<file path="config.mk">
export PLATFORM = asap7
export DESIGN_NAME = io_input_feeder
export DESIGN_NICKNAME = d
export VERILOG_FILES = /design/src/rtl/io_input_feeder.sv
export SDC_FILE = /design/constraint.sdc
export NUM_CORES = 1
export LEC_CHECK = 0
export BUFFER_PORTS_ARGS = -buffer_cell BUFx2_ASAP7_75t_R
export CAP_MARGIN = 20
export CORE_ASPECT_RATIO = 1.25
export CORE_UTILIZATION = 30
export CORNER = BC
export CTS_CLUSTER_SIZE = 16
export DETAILED_ROUTE_END_ITERATION = 16
export GPL_ROUTABILITY_DRIVEN = 0
export PLACE_DENSITY = 0.58
export SYNTH_ARGS = -nofsm -noshare
export SYNTH_HDL_FRONTEND = slang
export SYNTH_SLANG_ARGS = --single-unit
</file>
<file path="constraint.sdc">
# times in ps, capacitances in fF
create_clock -name Clk -period 160 [get_ports Clk]
set_input_delay 24 -clock Clk [delete_from_list [all_inputs] [get_ports Clk]]
set_output_delay 24 -clock Clk [all_outputs]
set_load 2 [all_outputs]
</file>
<file path="src/rtl/io_input_feeder.sv">
// io_input_feeder
//   Buffers words offered by an external device in a small circular FIFO and
//   hands them one at a time to the Memory Input port using a
//   present / acknowledge / clear handshake.
//
// Ports
//   Clk, RstN      clock (rising edge) and asynchronous active-low reset
//   DevData        word offered by the device
//   DevValid       device offers DevData this cycle
//   DevReady       FIFO can accept a word (combinational, from registered Count)
//   Input          registered word presented to Memory
//   InputRecv      Memory reports that the CPU has read the presented word
//   InputRst       registered one-cycle pulse clearing InputRecv in Memory
//   Pending        a word is presented on Input and not yet consumed
//   Count          words held in the FIFO, excluding the presented word
//   Overflow       sticky: a word was offered while DevReady was low
//   ClrOvf         synchronous clear of Overflow
module io_input_feeder #(
  parameter int unsigned WIDTH = 16,
  parameter int unsigned DEPTH = 4
) (
  input  logic                         Clk,
  input  logic                         RstN,
  input  logic [WIDTH-1:0]             DevData,
  input  logic                         DevValid,
  output logic                         DevReady,
  output logic [WIDTH-1:0]             Input,
  input  logic                         InputRecv,
  output logic                         InputRst,
  output logic                         Pending,
  output logic [$clog2(DEPTH+1)-1:0]   Count,
  output logic                         Overflow,
  input  logic                         ClrOvf
);

  localparam int unsigned PW = (DEPTH > 1) ? $clog2(DEPTH) : 1;
  localparam int unsigned CW = $clog2(DEPTH + 1);

  localparam logic [1:0] S_IDLE     = 2'd0;
  localparam logic [1:0] S_PRESENT  = 2'd1;
  localparam logic [1:0] S_ACK      = 2'd2;
  localparam logic [1:0] S_WAIT_CLR = 2'd3;

  logic [1:0]       state_q, state_d;
  logic [WIDTH-1:0] input_q, input_d;
  logic             pending_q, pending_d;
  logic             input_rst_q, input_rst_d;
  logic [CW-1:0]    count_q, count_d;
  logic             ovf_q, ovf_d;
  logic [PW-1:0]    head_q, head_d;
  logic [PW-1:0]    tail_q, tail_d;
  logic [WIDTH-1:0] mem_q [DEPTH];

  logic dev_ready;
  logic push;
  logic pop;

  // DevReady comes from the registered count only, so a pop on the same edge
  // never opens a slot for a push while full.
  assign dev_ready = (count_q != CW'(DEPTH));
  assign push      = DevValid && dev_ready;
  assign pop       = (state_q == S_IDLE) && (count_q != '0);

  // Storage; a push never targets the head slot being popped because the
  // FIFO is not full whenever a push is accepted.
  always_ff @(posedge Clk) begin
    if (push) begin
      mem_q[tail_q] <= DevData;
    end
  end

  always_comb begin
    head_d = head_q;
    tail_d = tail_q;
    if (pop) begin
      head_d = head_q + PW'(1);
    end
    if (push) begin
      tail_d = tail_q + PW'(1);
    end
  end

  always_comb begin
    count_d = count_q;
    case ({push, pop})
      2'b10:   count_d = count_q + CW'(1);
      2'b01:   count_d = count_q - CW'(1);
      default: count_d = count_q;
    endcase
  end

  // A fresh overflow wins over a simultaneous clear.
  always_comb begin
    ovf_d = ovf_q;
    if (ClrOvf) begin
      ovf_d = 1'b0;
    end
    if (DevValid && !dev_ready) begin
      ovf_d = 1'b1;
    end
  end

  always_comb begin
    state_d     = state_q;
    input_d     = input_q;
    pending_d   = pending_q;
    input_rst_d = 1'b0;
    case (state_q)
      S_IDLE: begin
        if (pop) begin
          input_d   = mem_q[head_q];
          pending_d = 1'b1;
          state_d   = S_PRESENT;
        end
      end
      S_PRESENT: begin
        if (InputRecv) begin
          pending_d   = 1'b0;
          input_rst_d = 1'b1;
          state_d     = S_ACK;
        end
      end
      S_ACK: begin
        state_d = S_WAIT_CLR;
      end
      S_WAIT_CLR: begin
        if (!InputRecv) begin
          state_d = S_IDLE;
        end
      end
      default: begin
        state_d   = S_IDLE;
        pending_d = 1'b0;
      end
    endcase
  end

  always_ff @(posedge Clk or negedge RstN) begin
    if (!RstN) begin
      state_q     <= S_IDLE;
      input_q     <= '0;
      pending_q   <= 1'b0;
      input_rst_q <= 1'b0;
      count_q     <= '0;
      ovf_q       <= 1'b0;
      head_q      <= '0;
      tail_q      <= '0;
    end else begin
      state_q     <= state_d;
      input_q     <= input_d;
      pending_q   <= pending_d;
      input_rst_q <= input_rst_d;
      count_q     <= count_d;
      ovf_q       <= ovf_d;
      head_q      <= head_d;
      tail_q      <= tail_d;
    end
  end

  assign DevReady = dev_ready;
  assign Input    = input_q;
  assign InputRst = input_rst_q;
  assign Pending  = pending_q;
  assign Count    = count_q;
  assign Overflow = ovf_q;

endmodule

</file>
# Word level (Yosys, flattened, before mapping)
# Memory sizes are Yosys's and may differ from the RTL's. A register that Yosys moved wholly into a read port is not among the register bits.
# Index checks and enable logic that the tools add are counted.
# totals
ram_bits,64
mem_count,1
register_bits,12
# mem_list
name,depth,word_bits,rd,rd_ports_with_merged_regs,wr,line,rtl
mem_q,4,16,1,1,1,52,logic [WIDTH-1:0] mem_q [DEPTH];
# classes
addsub,4
reduce_logical,13
n_eq_ne,9
n_mux,14
# ops
op,count
2-to-1 mux 1 bit,8
one-hot mux 2 bit (4 select lines),1
== test 2 bit (second input constant),3
2-to-1 mux 2 bit,3
!= test 2 bit (second input constant),3
one-hot mux 3 bit (2 select lines),1
AND reduction 3 bit,2
nonzero test 2 bit,3
adder 2 x 1 -> 2 bit (second input constant),2
== test 2 x 1 -> 1 bit (second input constant),2
adder 3 x 1 -> 3 bit (second input constant),1
logical AND 1 bit,3
!= test 3 bit (second input constant),1
nonzero test 3 bit,1
subtractor 3 x 1 -> 3 bit (second input constant),1
zero test 1 bit,2
zero test 2 bit,1
one-hot mux 1 bit (2 select lines),1
AND reduction 2 bit,1

# Longest topological paths before layout
# Gate-level depths: netlist of run 1.
# depth
word_depth,4
mapped_depth,7
depth_no_buf,4

# Least setup slack after synthesis of run 1
# Ideal clock, no wire load.
# synth_path
kind,register to register
from,register count_q[1] (netlist: Count[1])
to,memory mem_q[2][10]
required_time_ps,145.0
t_arrival_ps,156.3
setup_slack_ps,-11.3
path_stages_with_launch,7
setup_time_ps,15.0
path_cell_list,DFFASRHQNx1 -> NAND2x2 -> OA211x2 -> BUFx6f -> BUFx4f -> AND3x1 -> AO21x2
# synth_via
elab_chain_cells,4
# synth_rtl
item,line,rtl
start: declaration,48,"logic [CW-1:0] count_q, count_d;"
start signal: assignment,153,count_q <= count_d;
!= test 3 bit,60,assign dev_ready = (count_q != CW'(DEPTH));
logical AND 1 bit,61,assign push = DevValid && dev_ready;
2-to-1 mux 1 bit,67,if (push) begin
2-to-1 mux 1 bit (implied by the code),68,mem_q[tail_q] <= DevData;
end: declaration,52,
# No other way between the ends.

# Worst setup path after layout of run 1
# layout_path
from,register count_q[0] (netlist: Count[0])
to,memory mem_q[2][1]
# Same word-level chain as after synthesis.

==> impl_metrics.ini, run 1 <==
[detailed_routing]
vias = 4469
via_per_inst = 6.130
wl_m4_um = 87
drt_iter0_drc = 54
topRoutingLayerUsed = M5
firstDrtPassIters = 2
m2Wirelength_um = 538
wl_m3_um = 671
avgRoutedWirePerCell_um = 1.827
drc = 0
finalWirelength_mm = 1.332
ant_nets = 0

[setup_path]
cp_top_family = buffers and inverters
critPathArrivalTime_ps = 222
crit_path_top_delay_cell = DFFASRHQNx1
slowest_delay_ps = 46
critPathKind = flop to flop
reg2reg_from = Count[0]
path_common_cell = BUFx3
startpoint = Count[0]
critPathCaptureType = flop
cp.required_ps = 201
critPathLaunchType = flop
crit_chain = BUFx3 > NAND2x2 > BUFx3 > OA211x2 > BUFx6f > AND3x1 > AO21x1
path_max_fanout = 10
cp.depth = 7
crit_buf_inv = 3
reg2reg_depth = 7

[finish]
instances_no_fill = 729
nets = 627
syn_to_final_growth_pct = 24.75
drive_gt1_frac = 0.3993
post-route-util = 0.3794
antenna_cells = 0
fill_cells = 1011

[placement]
pre_cts_ws_ps = -8.281
place_inst = 663
io_buffers = 43
place_hpwl_um = 878.9

[yosys]
synth.most_common_cell = INVx1
synthTopCellsByArea = DFFHQNx1 30%, DFFASRHQNx1 17%, OA211x2 7.1%
syn-instance-count = 470
synth_seq_area_share = 0.4701
syn_avg_cell_area_um2 = 0.1325
synth_commonest_cells = 76 x INVx1, 64 x DFFHQNx1, 46 x AO21x1
yosysTopAreaCell = DFFHQNx1
netlist_area_um2 = 62.27
yosysWarningCount = 1
ys_ff_latch = 92
async_flop_share = 0.3043
yosysUniqueCellTypes = 29
synthFlopType = DFFHQNx1
synth_top_area_share = 0.2997

[global_routing]
grtUsageTotal = 0.05860
grt_pass1_wl_mm = 2.019
grt_pass1_vias = 4072
grt_max_degree = 28
globalRouteOverflowTotal = 0

[timing]
relSlewSlack = 0.6994
slew_viol_final = 0
layout_setup_ws_ps = -20.38
finalCritPeriodShare = 1.127
max_freq_mhz = 5544
rsz0062_at_grt = yes
min_period_ps = 180.4
fin_skew_ps = 3.268
setup_viol = 88
tightest_slew_ps = 96.20
final_hold_viol_count = 0

[floorplan]
row_count = 59
die_w_um = 14.89
core-area_um2 = 204.7
boundaryPins = 44
initial_core_util = 0.3042
fp.dieH_um = 18.11
die_area_um2 = 269.6

[min_path]
hold_depth = 3
worstHoldStart = DevData[14]
min_path_type = primary input to flop

[run_status]
violations = negative setup slack
outcome = complete, but fails checks

[clock_network]
cts.sinks = 92
cts_made_buffers = 9
cts-root-buf = BUFx4
insertion_delay_ps = 49
htree_levels = 3
path_clk_slew_ps = 22
clock_path_buffers = 2
tritoncts = done

[power_and_ir_drop]
finalPower_mw = 5.172
vdd_ir_drop_max_mv = 12.06
pwr_density_cell_nw_per_um2 = 66580
p_leak_nw = 45.36

[run]
cap_violations = 0
[layout by cell type, fill, tap and decap left out, drive strengths merged]
master,count
NOR2,34
OAI22,1
TIEHI,28
AND2,2
OA21,17
XNOR2,5
AND3,35
OR2,2
OAI21,5
XOR2,1
INV,84
DFFHQN,64
DFFASRHQN,28
NAND2,39
OR4,1
AOI22,1
OR3,20
OA211,38
BUF,141
AO21,65
[sequential cells by signal, summed over array words and instances (netlist names)]
signal	flops
Count	3
Input	16
InputRst	1
Overflow	1
Pending	1
head_q	2
mem_q	64
state_q	2
tail_q	2
[area by class of cell]
cell class | instances | area (um2) | area share
clock buffers | 9 | 0.9185 | 0.01182
clock inverters | 7 | 0.6269 | 0.008071
inverters | 77 | 3.441 | 0.04429
multi-input cells | 266 | 26.27 | 0.3382
flip-flops and latches | 92 | 29.28 | 0.3769
well taps | 118 | 3.441 | 0.04429
tie cells | 28 | 1.225 | 0.01577
repair buffers | 132 | 12.48 | 0.1607
[path summary, 6_finish.rpt]
path	to	slack, ps
worst max-delay path	mem_q[2][1]	-20
worst min-delay path	mem_q[3][14]	2
worst max register to register	mem_q[2][1]	-20
worst min register to register	Pending	38
max in group asynchronous	Input[9]	101
min in group asynchronous	Input[13]	8
[worst register-to-register path: cells and delay by family (launching register included)]
family | cells | stage delay (ps)
and+or+nand+nor | 2 | 31
buffers and inverters | 3 | 55
AOI/OAI and AO/OA | 2 | 41
DFF | 1 | 46
[where the power goes]
| part | total, mW | switching [mW] | internal, mW |
|---|---|---|---|
| Sequential | 1.90 | 0.272 | 1.63 |
| Combinational | 2.78 | 1.24 | 1.54 |
| Clock | 0.489 | 0.324 | 0.165 |
| Total | 5.17 | 1.83 | 3.34 |
[through the flow]
stage          hold slack (ps)  TNS [ps]  instance area (um2)
6_report                 2.124     -1182                77.68
2_1_floorplan            7.097    -278.9                63.98
5_1_grt                 0.2307     -1575                77.68
3_3_place_gp             30.61    -173.5                70.87
3_5_place_dp             30.42    -294.1                70.87
4_1_cts                 0.4978    -998.1                76.56
[routing by layer]
metal,global-route usage,up-vias
M7,0,-
M6,0,0
M5,0.01822,0
M4,0.01464,34
M3,0.1199,189
M2,0.1326,2477
M1,-,1769
[repair_timing]
item                                    CTS  global route
pin swaps                                 6             4
endpoints found under the hold margin    82             5
cloned                                    4             3
gates resized for setup                  32             9
hold buffers                             24             3
setup buffers                            11             5
endpoints found under the setup margin   69            89
[kinds of logic (layout without fill, tap and decap cells)]
family,after synthesis,count (layout),share of synthesized area
flops,92,92,0.4701
compound gates,127,127,0.2089
buf+inv,112,225,0.1129
xor+xnor,6,6,0.01545
simple gates,132,133,0.1920
other cells,1,28,0.0007024
Note: power is estimated with default switching activity, not from simulation.
==> run 2, diff against run 1 <==
Settings changed: CORE_UTILIZATION 30 to 54, PLACE_DENSITY 0.58 to 0.86.
==> run 2 against run 1 <==
The run still ends with negative setup slack unresolved. Non-clock buffer count is 13 lower. Clock power increased by 27%. Hold slack about the same. Fmax grew 1.4%. Sequential power is essentially flat. Largest cell class unchanged.
==> impl_metrics.ini, run 2 (synthesis gave the netlist of run 1 again) <==
[detailed_routing]
vias = 4531
firstDrtPassIters = 4
drt_iter0_drc = 153
drc = 0
avgRoutedWirePerCell_um = 1.886
via_per_inst = 6.595
m2Wirelength_um = 432
ant_nets = 0
wl_m4_um = 145
topRoutingLayerUsed = M5
finalWirelength_mm = 1.296
wl_m3_um = 680

[placement]
place_hpwl_um = 777.8
pre_cts_ws_ps = -12.62
io_buffers = 43
place_inst = 622

[global_routing]
grt_pass1_wl_mm = 1.980
globalRouteOverflowTotal = 0
grt_max_degree = 29
grt_pass1_vias = 4198
grtUsageTotal = 0.09586

[setup_path]
slowest_delay_ps = 45
cp_top_family = buffers and inverters
critPathKind = flop to flop
crit_chain = BUFx3 > NAND2x2 > BUFx3 > OA211x2 > BUFx6f > AND3x1 > AO21x2
crit_buf_inv = 3
path_max_fanout = 7
critPathArrivalTime_ps = 219
cp.required_ps = 201
crit_path_top_delay_cell = DFFASRHQNx1
path_common_cell = BUFx3
critPathLaunchType = flop
critPathCaptureType = flop

[timing]
max_freq_mhz = 5624
rsz0062_at_grt = yes
final_hold_viol_count = 0
setup_viol = 88
min_period_ps = 177.8
finalCritPeriodShare = 1.111
layout_setup_ws_ps = -17.81
slew_viol_final = 0
whs_ps = 2.086
finalSetupTns_ps = -1046
tightest_slew_ps = 99.86
relSlewSlack = 0.6880
fin_skew_ps = 3.196

[clock_network]
cts_made_buffers = 9
htree_levels = 3
cts-root-buf = BUFx4
insertion_delay_ps = 49
clock_path_buffers = 2
cts.sinks = 92
tritoncts = done
path_clk_slew_ps = 22

[floorplan]
die_w_um = 11.60
initial_core_util = 0.5484
row_count = 44
die_area_um2 = 162.5
boundaryPins = 44
fp.dieH_um = 14.01
core-area_um2 = 113.5

[finish]
regMostFlops = mem_q
final_common_cell = INVx1
final_cell_mix = 73 x INVx1, 67 x BUFx2, 64 x DFFHQNx1, 46 x AO21x1, 38 x OA211x2
antenna_cells = 0
instances_no_fill = 687
drive_gt1_frac = 0.3873
largest_reg_flops = 64
nets = 615
syn_to_final_growth_pct = 21.99

[min_path]
min_path_type = primary input to flop

[power_and_ir_drop]
pwr_density_cell_nw_per_um2 = 68950
vdd_ir_drop_max_mv = 16.93
p_leak_nw = 44.61

[run_status]
outcome = complete, but fails checks
violations = negative setup slack

[run]
cap_violations = 0
run 2: cell count changes in the layout (fill, tap and decap cells not counted), moves of 2 or more:
cell / previous run / this run
BUFx6f: 29 / 24
INVx4: 3 / 0
BUFx12: 0 / 2
BUFx3: 35 / 30
OR2x6: 2 / 4
run 2: final cells by class:
class                   instances  area (um2)
well taps                      88       2.566
flip-flops and latches         92       29.28
multi-input cells             267       26.48
repair buffers                119       10.86
inverters                      77       3.441
fillers                       523       37.59
clock buffers                  14       1.968
clock inverters                 2      0.1458
tie cells                      28       1.225
run 2: through the flow:
step	power (mW)	area (um2)	util
3_5_place_dp	4.313	68.69	0.6049
3_3_place_gp	4.274	68.69	0.6049
5_1_grt	5.381	75.96	0.6690
6_report	5.238	75.96	0.6690
2_1_floorplan	4.005	63.98	-
4_1_cts	5.144	74.87	0.6593
run 2: worst paths after layout:
check                            from           to  slack [ps]  cells past startpoint
max                          Count[0]  mem_q[1][2]         -18                      7
min                        DevData[5]  mem_q[3][5]           2                      3
max reg2reg                  Count[0]  mem_q[1][2]         -18                      7
min reg2reg                   Pending      Pending          38                      1
max in group asynchronous        RstN     Count[1]         126                      3
min in group asynchronous        RstN     Input[1]          10                      3
run 2: timing repair:
action                     in CTS  in global routing
pin swaps                       7                  7
cloned                          8                  4
setup endpoints to repair      60                 88
hold endpoints to repair       71                  4
hold buffers                   22                  1
resized for setup              30                 12
setup buffers                  10                  4
run 2: worst register-to-register path, delay by kind of cell, from the launching register on:
kind	cells	stage delay (ps)
and+or+nand+nor	2	30
AOI/OAI and AO/OA	2	42
buffers and inverters	3	54
DFF	1	45
run 2: report_power, final:
part           internal [mW]  switching [mW]  total (mW)
Sequential              1.63           0.280        1.91
Clock                  0.324           0.295       0.619
Combinational           1.47            1.23        2.71
run 2: routing by layer:
metal | vias to the layer above | global-route usage
M7 | - | 0
M6 | 0 | 0
M5 | 0 | 0.03547
M4 | 42 | 0.01989
M3 | 327 | 0.2072
M2 | 2416 | 0.2028
M1 | 1746 | -
==> run 3, diff against run 2 <==
--- a/config.mk
+++ b/config.mk
@@ -9,10 +9,11 @@
 export CAP_MARGIN = 20
 export CORE_ASPECT_RATIO = 1.25
-export CORE_UTILIZATION = 54
+export CORE_UTILIZATION = 34
 export CORNER = BC
 export CTS_CLUSTER_SIZE = 16
 export DETAILED_ROUTE_END_ITERATION = 16
 export GPL_ROUTABILITY_DRIVEN = 0
-export PLACE_DENSITY = 0.86
+export PLACE_DENSITY = 0.62
+export SETUP_SLACK_MARGIN = 30.0
 export SYNTH_ARGS = -nofsm -noshare
 export SYNTH_HDL_FRONTEND = slang
==> constraint.sdc (replaced) <==
# times in ps, capacitances in fF
create_clock -name Clk -period 160 [get_ports Clk]
set_input_delay 24 -clock Clk [delete_from_list [all_inputs] [get_ports Clk]]
set_output_delay 24 -clock Clk [all_outputs]
set_load 0.5 [all_outputs]
==> run 3 against run 2 <==
Final area grew 7.8%. Non-clock buffer count grew 30. Sequential share of layout area is 2.8 points lower. Fmax is essentially flat. Register-to-register slack improved by 3 ps. Core utilization down 21 points. Via count decreased by 1.7%. Highest routed layer unchanged. Critical path type is now flop to output port. Clock-buffer cell count fell by 3. Critical path depth decreased by 3. The run still ends with negative setup slack unresolved.
==> impl_metrics.ini, run 3 (synthesis gave the netlist of run 1 again) <==
[run_status]
outcome = complete, but fails checks
violations = negative setup slack

[timing]
finalCritPeriodShare = 1.112
final_hold_viol_count = 0
min_period_ps = 177.9
layout_setup_ws_ps = -17.87
tightest_slew_ps = 96.01
relSlewSlack = 0.7000
setup_viol = 89
slew_viol_final = 0
max_freq_mhz = 5622
rsz0062_at_grt = yes
fin_skew_ps = 3.689

[min_path]
min_path_type = primary input to flop

[detailed_routing]
drt_iter0_drc = 90
wl_m3_um = 687
topRoutingLayerUsed = M5
vias = 4453
firstDrtPassIters = 4
ant_nets = 0
wl_m4_um = 88
avgRoutedWirePerCell_um = 1.794
via_per_inst = 6.034
m2Wirelength_um = 510
drc = 0
finalWirelength_mm = 1.324

[power_and_ir_drop]
pwr_density_cell_nw_per_um2 = 67060
p_leak_nw = 50.29
vdd_ir_drop_max_mv = 10.33
finalPower_mw = 5.490

[global_routing]
grt_pass1_wl_mm = 2.108
grt_max_degree = 29
grt_pass1_vias = 4309
grtUsageTotal = 0.06944
globalRouteOverflowTotal = 0

[clock_network]
cts.sinks = 92
path_clk_slew_ps = 22
cts-root-buf = BUFx4
tritoncts = done
clock_path_buffers = 2
cts_made_buffers = 9
insertion_delay_ps = 50
htree_levels = 3

[finish]
drive_gt1_frac = 0.4682
final_common_cell = INVx1
largest_reg_flops = 64
nets = 644
syn_to_final_growth_pct = 31.47
antenna_cells = 0
post-route-util = 0.4578
regMostFlops = mem_q
final_cell_mix = 73 x INVx1, 64 x DFFHQNx1, 61 x BUFx3, 48 x BUFx2, 46 x AO21x1
instances_no_fill = 738

[setup_path]
cp.required_ps = 136
critPathKind = flop to output port
critPathArrivalTime_ps = 154
critPathCaptureType = output port
path_max_fanout = 3
critPathLaunchType = flop

[floorplan]
core-area_um2 = 178.8
fp.dieH_um = 17.13
boundaryPins = 44
die_w_um = 14.10
die_area_um2 = 241.6
initial_core_util = 0.3482
row_count = 55

[placement]
place_inst = 653
io_buffers = 43
place_hpwl_um = 908.4

[run]
cap_violations = 0
run 3: changes by cell type in the layout (fill, tap and decap cells not counted), moves of 2 or more:
cell,previous run,this run
NOR2x1,33,1
NOR2x2,1,33
BUFx3,30,61
BUFx2,67,48
BUFx6f,24,39
INVx3,3,5
INVx4,0,2
run 3: final cells by class:
cell class / instances / area (um2)
repair buffers: 149 / 14.64
well taps: 110 / 3.208
clock inverters: 5 / 0.3937
tie cells: 28 / 1.225
flip-flops and latches: 92 / 29.28
fillers: 885 / 96.96
clock buffers: 11 / 1.385
inverters: 77 / 3.455
multi-input cells: 266 / 28.29
run 3: per-layer routing:
metal / track usage / vias up
M2: 0.1484 / 2441
M4: 0.01744 / 38
M6: 0 / 0
M1: - / 1803
M3: 0.1472 / 171
M5: 0.02358 / 0
M7: 0 / -
run 3: critical path, stage by stage, from the launching register on:
cell	delay, ps
DFFASRHQNx1	54
BUFx3	20
INVx2	6
BUFx3	13
BUFx3	11
run 3: path summary, 6_finish.rpt:
path,from,end,slack (ps),cells after the start
max in group asynchronous,RstN,Overflow,102,4
hold / removal,DevData[6],mem_q[3][6],2,3
hold reg to reg,mem_q[2][0],mem_q[2][0],43,2
setup / recovery,Count[0],Count[0],-18,4
min in group asynchronous,RstN,Count[1],10,3
setup reg to reg,Count[2],head_q[0],-15,7
run 3: stage by stage:
| stage | hold WS, ps | TNS [ps] | area, um2 | setup slack (ps) |
|---|---|---|---|---|
| floorplan | 7.097 | -315.1 | 65.93 | -9.795 |
| global placement | 30.36 | -165.9 | 71.92 | -5.487 |
| detailed placement | 30.65 | -280.9 | 71.92 | -6.520 |
| CTS | 0.4693 | -885.5 | 80.48 | -18.59 |
| global route | 0.7313 | -1275 | 81.87 | -23.47 |
| finish | 2.294 | -924.5 | 81.87 | -17.87 |
run 3: repair_timing:
item,4_1_cts,5_1_grt
gates resized for setup,71,15
hold endpoints to repair,72,2
hold buffers,24,2
pin swaps,15,15
setup endpoints to repair,111,113
cloned,8,0
setup buffers,28,7
run 3: power by group:
| group | total [mW] | internal, mW | switching [mW] |
|---|---|---|---|
| Combinational | 2.99 | 1.75 | 1.24 |
| Clock | 0.545 | 0.236 | 0.309 |
| Sequential | 1.96 | 1.63 | 0.324 |
